## src/rtl/pipe_pkg.sv

```systemverilog
// Shared definitions for pipeline stage registers: control-bit positions, the
// MEM/WB control bundle layout and the skid FSM state type.
package pipe_pkg;

  localparam int unsigned CTRL_REGWRITE  = 0;
  localparam int unsigned CTRL_MEMTOREG  = 1;
  localparam int unsigned CTRL_JAL       = 2;
  localparam int unsigned CTRL_LUI       = 3;
  localparam int unsigned CTRL_ALUSRC    = 4;
  localparam int unsigned CTRL_W_DEFAULT = 5;

  // Field order mirrors the bit positions above (regwrite is bit 0).
  typedef struct packed {
    logic alusrc;
    logic lui;
    logic jal;
    logic memtoreg;
    logic regwrite;
  } wb_ctrl_t;

  typedef enum logic {
    StEmptyOrOne,
    StFull
  } skid_state_e;

endpackage

```

## src/rtl/pipe_skid_slot.sv

```systemverilog
// One-entry holding register with a valid flag; clear wins over unload and load.
module pipe_skid_slot #(
  parameter int unsigned DATA_W = 96,
  parameter int unsigned CTRL_W = 5
) (
  input  logic              clk,
  input  logic              reset,
  input  logic              load_i,
  input  logic              unload_i,
  input  logic              clear_i,
  input  logic [CTRL_W-1:0] ctrl_i,
  input  logic [DATA_W-1:0] data_i,
  output logic              valid_o,
  output logic [CTRL_W-1:0] ctrl_o,
  output logic [DATA_W-1:0] data_o
);

  logic              valid_q;
  logic [CTRL_W-1:0] ctrl_q;
  logic [DATA_W-1:0] data_q;

  always_ff @(posedge clk or posedge reset) begin
    if (reset) begin
      valid_q <= 1'b0;
      ctrl_q  <= '0;
      data_q  <= '0;
    end else if (clear_i || unload_i) begin
      valid_q <= 1'b0;
    end else if (load_i) begin
      valid_q <= 1'b1;
      ctrl_q  <= ctrl_i;
      data_q  <= data_i;
    end
  end

  assign valid_o = valid_q;
  assign ctrl_o  = ctrl_q;
  assign data_o  = data_q;

endmodule

```

## src/rtl/pipe_stage_reg.sv

```systemverilog
// Parametrised pipeline stage register with valid/ready handshake, flush and optional skid slot.
// Define PIPE_STAGE_STATS_EN to add the saturating stall_cycles counter output.
module pipe_stage_reg
  import pipe_pkg::*;
#(
  parameter int unsigned DATA_W = 96,
  parameter int unsigned CTRL_W = CTRL_W_DEFAULT,
  parameter int unsigned SKID   = 1
) (
  input  logic              clk,
  input  logic              reset,
  input  logic              in_valid,
  output logic              in_ready,
  input  logic [CTRL_W-1:0] in_ctrl,
  input  logic [DATA_W-1:0] in_data,
  input  logic              flush,
  output logic              out_valid,
  input  logic              out_ready,
  output logic [CTRL_W-1:0] out_ctrl,
  output logic [DATA_W-1:0] out_data
`ifdef PIPE_STAGE_STATS_EN
  ,
  output logic [15:0]       stall_cycles
`endif
);

  logic              valid_q, valid_d;
  logic [CTRL_W-1:0] ctrl_q, ctrl_d;
  logic [DATA_W-1:0] data_q, data_d;
  skid_state_e       state_q, state_d;

  logic              skid_load, skid_unload, skid_clear;
  logic              skid_valid;
  logic [CTRL_W-1:0] skid_ctrl;
  logic [DATA_W-1:0] skid_data;

  logic acc, drn;
  assign acc = in_valid & in_ready;
  assign drn = valid_q & out_ready;

  always_comb begin
    valid_d     = valid_q;
    ctrl_d      = ctrl_q;
    data_d      = data_q;
    state_d     = state_q;
    skid_load   = 1'b0;
    skid_unload = 1'b0;
    skid_clear  = 1'b0;
    if (flush) begin
      valid_d    = 1'b0;
      ctrl_d     = '0;
      state_d    = StEmptyOrOne;
      skid_clear = 1'b1;
    end else if (skid_valid) begin
      // in_ready is low here, so no acc can race the promotion
      if (drn) begin
        valid_d     = 1'b1;
        ctrl_d      = skid_ctrl;
        data_d      = skid_data;
        skid_unload = 1'b1;
        state_d     = StEmptyOrOne;
      end
    end else if (acc && (!valid_q || drn)) begin
      valid_d = 1'b1;
      ctrl_d  = in_ctrl;
      data_d  = in_data;
    end else if (acc) begin
      skid_load = 1'b1;
      state_d   = StFull;
    end else if (drn) begin
      valid_d = 1'b0;
      ctrl_d  = '0;
    end
  end

  always_ff @(posedge clk or posedge reset) begin
    if (reset) begin
      valid_q <= 1'b0;
      ctrl_q  <= '0;
      data_q  <= '0;
    end else begin
      valid_q <= valid_d;
      ctrl_q  <= ctrl_d;
      data_q  <= data_d;
    end
  end

  generate
    if (SKID != 0) begin : g_skid
      pipe_skid_slot #(
        .DATA_W (DATA_W),
        .CTRL_W (CTRL_W)
      ) u_slot (
        .clk      (clk),
        .reset    (reset),
        .load_i   (skid_load),
        .unload_i (skid_unload),
        .clear_i  (skid_clear),
        .ctrl_i   (in_ctrl),
        .data_i   (in_data),
        .valid_o  (skid_valid),
        .ctrl_o   (skid_ctrl),
        .data_o   (skid_data)
      );

      always_ff @(posedge clk or posedge reset) begin
        if (reset) begin
          state_q <= StEmptyOrOne;
        end else begin
          state_q <= state_d;
        end
      end

      // Decoded straight from a flop: no path from out_ready.
      assign in_ready = (state_q == StEmptyOrOne);
    end else begin : g_plain
      assign skid_valid = 1'b0;
      assign skid_ctrl  = '0;
      assign skid_data  = '0;
      assign state_q    = StEmptyOrOne;
      assign in_ready   = !valid_q | out_ready;
    end
  endgenerate

`ifdef PIPE_STAGE_STATS_EN
  logic [15:0] stall_q;

  always_ff @(posedge clk or posedge reset) begin
    if (reset) begin
      stall_q <= '0;
    end else if (valid_q && !out_ready && (stall_q != 16'hFFFF)) begin
      stall_q <= stall_q + 16'd1;
    end
  end

  assign stall_cycles = stall_q;
`endif

  assign out_valid = valid_q;
  assign out_ctrl  = ctrl_q;
  assign out_data  = data_q;

endmodule

```

## config.mk

```make
export PLATFORM = asap7
export DESIGN_NAME = pipe_stage_reg
export DESIGN_NICKNAME = d
export VERILOG_FILES = /design/src/rtl/pipe_pkg.sv /design/src/rtl/pipe_skid_slot.sv /design/src/rtl/pipe_stage_reg.sv
export SDC_FILE = /design/constraint.sdc
export NUM_CORES = 1
export LEC_CHECK = 0
export ABC_AREA = 1
export BUFFER_PORTS_ARGS = -buffer_cell BUFx4_ASAP7_75t_R
export CAP_MARGIN = 20
export CORE_UTILIZATION = 44
export CORNER = TC
export DETAILED_ROUTE_END_ITERATION = 8
export PLACE_DENSITY = 0.72
export REMOVE_ABC_BUFFERS = 1
export SYNTH_ARGS = -nofsm -noshare
export SYNTH_HDL_FRONTEND = slang
export SYNTH_SLANG_ARGS = --single-unit
```

## constraint.sdc

```tcl
# times in ps, capacitances in fF
create_clock -name clk -period 1680 [get_ports clk]
set_input_delay 84 -clock clk [delete_from_list [all_inputs] [get_ports clk]]
set_output_delay 84 -clock clk [all_outputs]
set_load 10 [all_outputs]
```

==> impl_metrics.ini, run 1 <==
[worst_setup_path]
crit_slowest_cell = BUFx6f
start_kind = flop
crit_top_cell = NOR2x1
crit_type = flop to flop
cp_cell_sequence = BUFx6f, BUFx6f, BUFx24, NOR2x1, AO21x1, NOR2x1, NOR2x1
cp-end-kind = flop
cp.required_ps = 1756
crit_fanout = 97
critPathMaxStageDelay_ps = 75
cp.arrival_ps = 551

[logic_synthesis]
synth_top_area_cell = DFFASRHQNx1
ys_warn_count = 1
syn_area_um2 = 163
yosysSeqAreaShare = 0.477
synth-seq-cells = 205
ys_top_cells_by_area = DFFASRHQNx1 (48%), NOR2x1 (16%), AO21x1 (11%), OAI21x1 (7.9%), AOI21x1 (7.2%)
syn_inst = 1221
synth.avg_cell_area_um2 = 0.134
synth.distinct_cells = 18
netlist.area_leader.share = 0.477

[timing]
setup_viol = 0
fin_tns_setup_ps = 0
final-max-slew-violation-count = 0
worstMarginPinSlew_ps = 313
fin_skew_ps = 6.27
fin_ws_ps = 1205
rsz0062_at_grt = false
hold_viol_final = 0
post-route-period-util = 0.283
hold_slack_ps = 11.9
layout_min_cycle_time_ps = 475
slew_headroom = 0.0219
fmax_ghz = 2.10

[global_route]
grt_overflow = 0
grt_pass1_wl_um = 5540
grt_pass1_vias = 10800
grt_max_degree = 105
grt_usage = 0.0926

[finish]
area_delta_synth_final_pct = 22.2
layout-drive-gt1-share = 0.169
fillers = 1911
diodes = 0
final_nets = 1693

[cts]
htreeDepth = 1
clock_path_buffers = 3
cts_buffers = 26
clk_latency_ps = 98
cts_tree = built
cts_root_buffer = BUFx4
post_cts_resized = 0
clk_pin_slew_ps = 16
hold_buffers = 0
cts_setup_buffers = 0
clock_sinks = 205

[drt]
route.m3.wl_um = 1660
vias = 11500
wl_m4_um = 361
highest_layer = M5
m2Wirelength_um = 1310
vias_per_cell = 6.61
wl_per_cell_um = 2.00
first_iter_violations = 293
routed_wl_um = 3490
drc = 0
ant_nets = 0
dr.pass1.iters = 3

[die]
num_rows = 70
start_util = 0.450
die_h_um = 21.2
die_x_um = 21.2
fp.coreArea_um2 = 362
ios = 209
die_area_um2 = 452

[power]
vdd_drop_max_mv = 0.650
seqPwrFrac = 0.391
p_comb_frac = 0.377
p_leak_nw = 129
switching_power_mw = 0.202
p_clk_frac = 0.232
p_int_mw = 0.330
power_mw = 0.533
sw_frac_of_total = 0.380
power_density_nw_per_um2 = 2670

[flow_run]
drv_cap = 0

[outcome]
status = finished clean

[placed_design]
dpl_worst_slack_ps = 1168
io_buffer_count = 208
globalplace.congestion = 0.539
dp_hpwl_um = 2150

[worst_hold_path]
worst_hold_path_type = input pin to flop
through the flow:
step	area (µm²)	utilization	std cells
detailed placement	192	0.529	1697
CTS	198	0.547	1740
global route	199	0.550	1742
floorplan	165	-	1339
global placement	192	0.529	1697
finish	199	0.550	1742
routing by layer:
metal	GRT usage	vias up
M3	0.183	673
M6	0	0
M1	-	4321
M4	0.0239	153
M2	0.220	6370
M5	0.0271	0
M7	0	-
cell type report:
cell class	instances	area [µm²]	area share
Clock buffer	43	6.52	0.0327
Inverter	209	9.29	0.0466
Multi-Input combinational cell	720	69.3	0.348
Sequential cell	205	77.7	0.390
Tap cell	140	4.08	0.0205
Tie cell	205	8.97	0.0450
Timing Repair Buffer	220	23.4	0.117
state kept, by name (all words and copies together), names as in the netlist:
signal and cells:
out_data 96, out_valid 1, g_skid.u_slot.valid_o 1, g_skid.u_slot.ctrl_o 5, out_ctrl 5, state_q 1, g_skid.u_slot.data_o 96
worst paths after layout:
path                                             from                       end  slack (ps)  depth (start not counted)
worst max-delay path            g_skid.u_slot.valid_o              out_data[22]        1205                          7
worst min-delay path                      in_data[55]  g_skid.u_slot.data_o[55]          12                          3
worst max register to register  g_skid.u_slot.valid_o              out_data[22]        1205                          7
min in group asynchronous                       reset              out_data[21]          42                          2
worst min register to register           out_data[31]              out_data[31]          69                          3
max in group asynchronous                       reset              out_data[26]        1454                          3
worst max-delay path: cells and delay by family, from the launching register on:
kind	cells	cell delay [ps]
DFF	1	65
buffers and inverters	3	171
and+or+nand+nor	3	50
AOI/OAI and AO/OA	1	21
synth_stat cells, drive strengths merged:
cell type,instances
NAND2,8
INV,209
OAI21,110
DFFASRHQN,205
NAND3,1
AOI21,101
AND3,2
AO21,199
TIEHI,1
AND2,1
OA21,1
NOR2,297
BUF,86
cells by family after synthesis:
group | synth area share
compound gates | 0.258
buf+inv | 0.0981
flops | 0.477
other cells | 0.000268
simple gates | 0.167
power by group through the flow:
| stage | registers, mW | logic, mW | clock network [mW] |
|---|---|---|---|
| final | 0.208 | 0.201 | 0.124 |
| after global routing | 0.210 | 0.209 | 0.131 |
| after CTS | 0.208 | 0.202 | 0.125 |
| after detailed placement | 0.211 | 0.201 | 0 |
| after global placement | 0.211 | 0.199 | 0 |
| after floorplan | 0.211 | 0.160 | 0 |
layout by cell type (no fill, tap or decap):
| cell type | count |
|---|---|
| BUFx2 | 8 |
| NOR2x1 | 296 |
| INVx4 | 3 |
| NOR2x2 | 1 |
| BUFx8 | 31 |
| BUFx3 | 4 |
| TIEHIx1 | 205 |
| AND3x1 | 2 |
| BUFx4 | 211 |
| AO21x1 | 199 |
| BUFx6f | 5 |
| NAND3x1 | 1 |
| OA21x2 | 1 |
| AOI21x1 | 101 |
| OAI21x1 | 110 |
| NAND2x1 | 8 |
| DFFASRHQNx1 | 205 |
| BUFx10 | 2 |
| INVx2 | 1 |
| BUFx24 | 2 |
| AND2x2 | 1 |
| INVx1 | 205 |
No activity file was read; power rests on OpenSTA's default activity.
==> run 2, diff against run 1 <==
clock period = 470 ps   (was 1680 ps; I/O delays follow)
==> impl_metrics.ini, run 2 (same netlist as run 1, synthesis figures left out) <==
[timing]
rsz0062_at_grt = false
fmax_ghz = 2.63
fin_skew_ps = 6.07
layout_min_cycle_time_ps = 381
fin_ws_ps = 89.3
post-route-period-util = 0.810
setup_viol = 0
worstMarginPinSlew_ps = 374
slew_headroom = -0.170
hold_viol_final = 0
final-max-slew-violation-count = 47

[cts]
htreeDepth = 1
cts_root_buffer = BUFx4
cts_buffers = 26
clock_sinks = 205
cts_setup_buffers = 0
clock_path_buffers = 3
clk_pin_slew_ps = 15
clk_latency_ps = 98
cts_tree = built

[finish]
final_common_cell = BUFx2
multi_input_area_um2 = 69.3
final_cell_mix = BUFx2 (429), NOR2x1 (296), BUFx4 (211)
area_delta_synth_final_pct = 40.8
fillers = 1842
stdcell_area_um2 = 230
utilization = 0.634
layout-drive-gt1-share = 0.343
register_area_um2 = 77.7
final_nets = 2113
diodes = 0

[placed_design]
dp_hpwl_um = 2230
io_buffer_count = 208
globalplace.congestion = 0.542
dpl_worst_slack_ps = 164
placed_area_um2 = 193

[drt]
first_iter_violations = 219
routed_wl_um = 3750
dr.pass1.iters = 4
wl_per_cell_um = 1.73
vias_per_cell = 6.15
drc = 0
ant_nets = 0
vias = 13300

[global_route]
grt_pass1_vias = 12500
grt_overflow = 0
grt_usage = 0.0996
grt_max_degree = 109
grt_pass1_wl_um = 6070

[worst_setup_path]
crit_type = flop to flop
start_kind = flop
cp.required_ps = 547
cp-end-kind = flop
cp.arrival_ps = 458
rr_worst_depth = 6
crit_fanout = 102

[power]
p_leak_nw = 157
vdd_drop_max_mv = 2.19
power_density_nw_per_um2 = 8850

[die]
num_rows = 70
start_util = 0.450
die_h_um = 21.2
die_area_um2 = 452
fp.coreArea_um2 = 362
die_x_um = 21.2
ios = 209

[worst_hold_path]
worst_hold_path_type = input pin to async pin

[outcome]
status = complete, but fails checks
violations = max-slew violations

[flow_run]
drv_cap = 0
[run 2: changes by cell type in the layout (fill, tap and decap cells not counted)]
cell	change
BUFx3	+3
BUFx6f	+4
BUFx2	+421
BUFx24	-2
BUFx8	-2
[run 2: through the flow]
step / hold slack, ps / setup TNS [ps] / power [mW] / cells
6_report: 2.23 / 0 / 2.03 / 2166
3_5_place_dp: 54.4 / 0 / 1.48 / 1705
5_1_grt: 0.225 / 0 / 2.10 / 2166
2_1_floorplan: 27.7 / -225122 / 1.33 / 1339
3_3_place_gp: 54.1 / 0 / 1.47 / 1705
4_1_cts: -49.4 / 0 / 2.02 / 2104
[run 2: repair_timing]
action,CTS,global route
hold buffers,352,62
endpoints found under the hold margin,273,111
gates resized for setup,0,0
[run 2: path summary, 6_finish.rpt]
kind | slack, ps | endpoint | start
min in group clk | 4 | g_skid.u_slot.data_o[15] | in_data[15]
max | 89 | g_skid.u_slot.data_o[13] | out_valid
min reg2reg | 69 | out_data[74] | out_data[74]
max reg2reg | 89 | g_skid.u_slot.data_o[13] | out_valid
max in group asynchronous | 336 | g_skid.u_slot.data_o[36] | reset
min | 2 | out_data[21] | reset
[run 2: final cells by class]
type                            count  share of cell area
Sequential cell                   205               0.339
Clock buffer                       47              0.0282
Tap cell                          140              0.0178
Inverter                          209              0.0405
Timing Repair Buffer              640               0.234
Multi-Input combinational cell    720               0.302
Tie cell                          205              0.0391
[run 2: per-layer routing]
metal | vias to the layer above | track usage | wire length (µm)
M1 | 5165 | - | -
M2 | 7279 | 0.234 | 1360
M3 | 728 | 0.208 | 1900
M4 | 151 | 0.0222 | 368
M5 | 4 | 0.0215 | 126
M6 | 0 | 0 | 0
M7 | - | 0 | 0
[run 2: worst max-delay path: stages (launching register included)]
cell and delay, ps:
DFFASRHQNx1 66, INVx2 18, AND3x1 24, BUFx6f 37
AO21x1 70, OAI21x1 10, BUFx2 23
[run 2: power by group]
group | total (mW) | switching, mW | internal [mW]
clock | 0.433 | 0.184 | 0.249
sequential | 0.744 | 0.0793 | 0.665
combinational | 0.855 | 0.496 | 0.359
total | 2.03 | 0.759 | 1.27
==> run 3, diff against run 2 <==
PLACE_DENSITY = 0.75   (was 0.72)
clock period = 330 ps   (was 470 ps; I/O delays follow)
==> impl_metrics.ini, run 3 (same netlist as run 1, synthesis figures left out) <==
[cts]
clock_sinks = 205
clk_latency_ps = 98
cts_buffers = 26
clock_path_buffers = 3
cts_tree = built
htreeDepth = 1
cts_root_buffer = BUFx4
clk_pin_slew_ps = 16

[placed_design]
placed_area_um2 = 194
dp_hpwl_um = 2330
dpl_worst_slack_ps = 45.1
globalplace.congestion = 0.529
place_inst = 1713
io_buffer_count = 208

[power]
seqPwrFrac = 0.365
power_mw = 2.91
p_int_mw = 1.82
vdd_drop_max_mv = 3.34
switching_power_mw = 1.10
power_density_nw_per_um2 = 12200
p_clk_frac = 0.206
p_leak_nw = 166
sw_frac_of_total = 0.377
p_comb_frac = 0.429

[drt]
routed_wl_um = 4020
first_iter_violations = 244
vias_per_cell = 6.11
ant_nets = 0
wl_per_cell_um = 1.77
drc = 0
dr.pass1.iters = 4
vias = 13900

[finish]
diodes = 0
layout-drive-gt1-share = 0.376
final_common_cell = BUFx2
final_cells = 2273
area_delta_synth_final_pct = 46.0
utilization = 0.657
final_cell_mix = BUFx2 (526), NOR2x1 (295), BUFx4 (211)
stdcell_area_um2 = 238
final_nets = 2223
fillers = 1673

[outcome]
violations = max-slew violations, negative setup slack
status = complete, but fails checks

[worst_setup_path]
reg2reg_to = out_data[65]
cp.required_ps = 419
crit_top_cell = NOR2x1
ff2ff_setup_slack_ps = -29
crit_fanout = 105
start_kind = flop
critPathMaxStageDelay_ps = 79
cp-end-kind = flop
r2r_start = g_skid.u_slot.valid_o
rr_worst_depth = 5
crit_slowest_cell = DFFASRHQNx1
cp.arrival_ps = 447
crit_type = flop to flop
cp_cell_sequence = BUFx10, NOR2x1, AO21x1, NOR2x1, NOR2x1

[die]
ios = 209
die_h_um = 21.2
die_x_um = 21.2
fp.coreArea_um2 = 362
num_rows = 70
die_area_um2 = 452
start_util = 0.450

[timing]
hold_slack_ps = 3.42
rsz0062_at_grt = false
worstMarginPinSlew_ps = 355
fin_ws_ps = -28.5
final-max-slew-violation-count = 34
slew_headroom = -0.109
post-route-period-util = 1.09
fin_skew_ps = 6.48
fmax_ghz = 2.79
layout_min_cycle_time_ps = 359
hold_viol_final = 0
fin_tns_setup_ps = -370
setup_viol = 19

[flow_run]
drv_cap = 0

[worst_hold_path]
holdCritStartpoint = out_ready
holdPathEnd = out_ctrl[0]
worst_hold_path_type = input pin to flop
holdPathStages = 5

[global_route]
grt_usage = 0.101
grt_max_degree = 106
grt_overflow = 0
grt_pass1_vias = 12700
grt_pass1_wl_um = 6150
## run 3: cell count changes in the layout (fill, tap and decap cells not counted), sizes merged
cell / change
BUF: +106
INV: +1
## run 3: what timing repair did
item / 4_1_cts / 5_1_grt
setup endpoints to repair: 0 / 21
hold endpoints to repair: 251 / 160
resized for setup: 0 / 1
hold buffers: 352 / 162
setup buffers: 0 / 2
## run 3: how the worst max path moves through the flow
stage	startpoint	to	slack, ps	cells past startpoint
finish	g_skid.u_slot.valid_o	out_data[65]	-29	5
CTS	g_skid.u_slot.valid_o	g_skid.u_slot.data_o[26]	38	6
detailed placement	out_valid	out_data[65]	45	7
floorplan	g_skid.u_slot.valid_o	g_skid.u_slot.ctrl_o[0]	-1193	4
global route	g_skid.u_slot.valid_o	out_data[65]	4	7
global placement	out_valid	out_data[65]	47	7
## run 3: metal layers
layer | global-route usage | wire length [µm]
M2 | 0.229 | 1320
M3 | 0.218 | 2100
M4 | 0.0230 | 452
M5 | 0.0223 | 147
M6 | 0 | 0
M7 | 0 | 0
## run 3: power by group through the flow
stage	Sequential [mW]	Combinational, mW	Clock [mW]
floorplan	1.07	0.815	0
global placement	1.07	1.02	0
detailed placement	1.08	1.03	0
CTS	1.06	1.20	0.605
global route	1.07	1.30	0.630
finish	1.06	1.25	0.600
## run 3: layout make-up
class,count,area [µm²],share of cell area
Sequential cell,205,77.7,0.327
Multi-Input combinational cell,720,69.3,0.291
Timing Repair Buffer,750,62.4,0.262
Inverter,209,9.29,0.0390
Tie cell,205,8.97,0.0377
Clock buffer,43,6.08,0.0255
Tap cell,140,4.08,0.0172
Clock inverter,1,0.0875,0.000368
## run 3: worst max-delay path: cells and delay by family (launching register included)
| family | cells | cell delay [ps] |
|---|---|---|
| AOI/OAI and AO/OA | 1 | 33 |
| and+or+nand+nor | 3 | 80 |
| DFF | 1 | 79 |
| buffers and inverters | 1 | 47 |
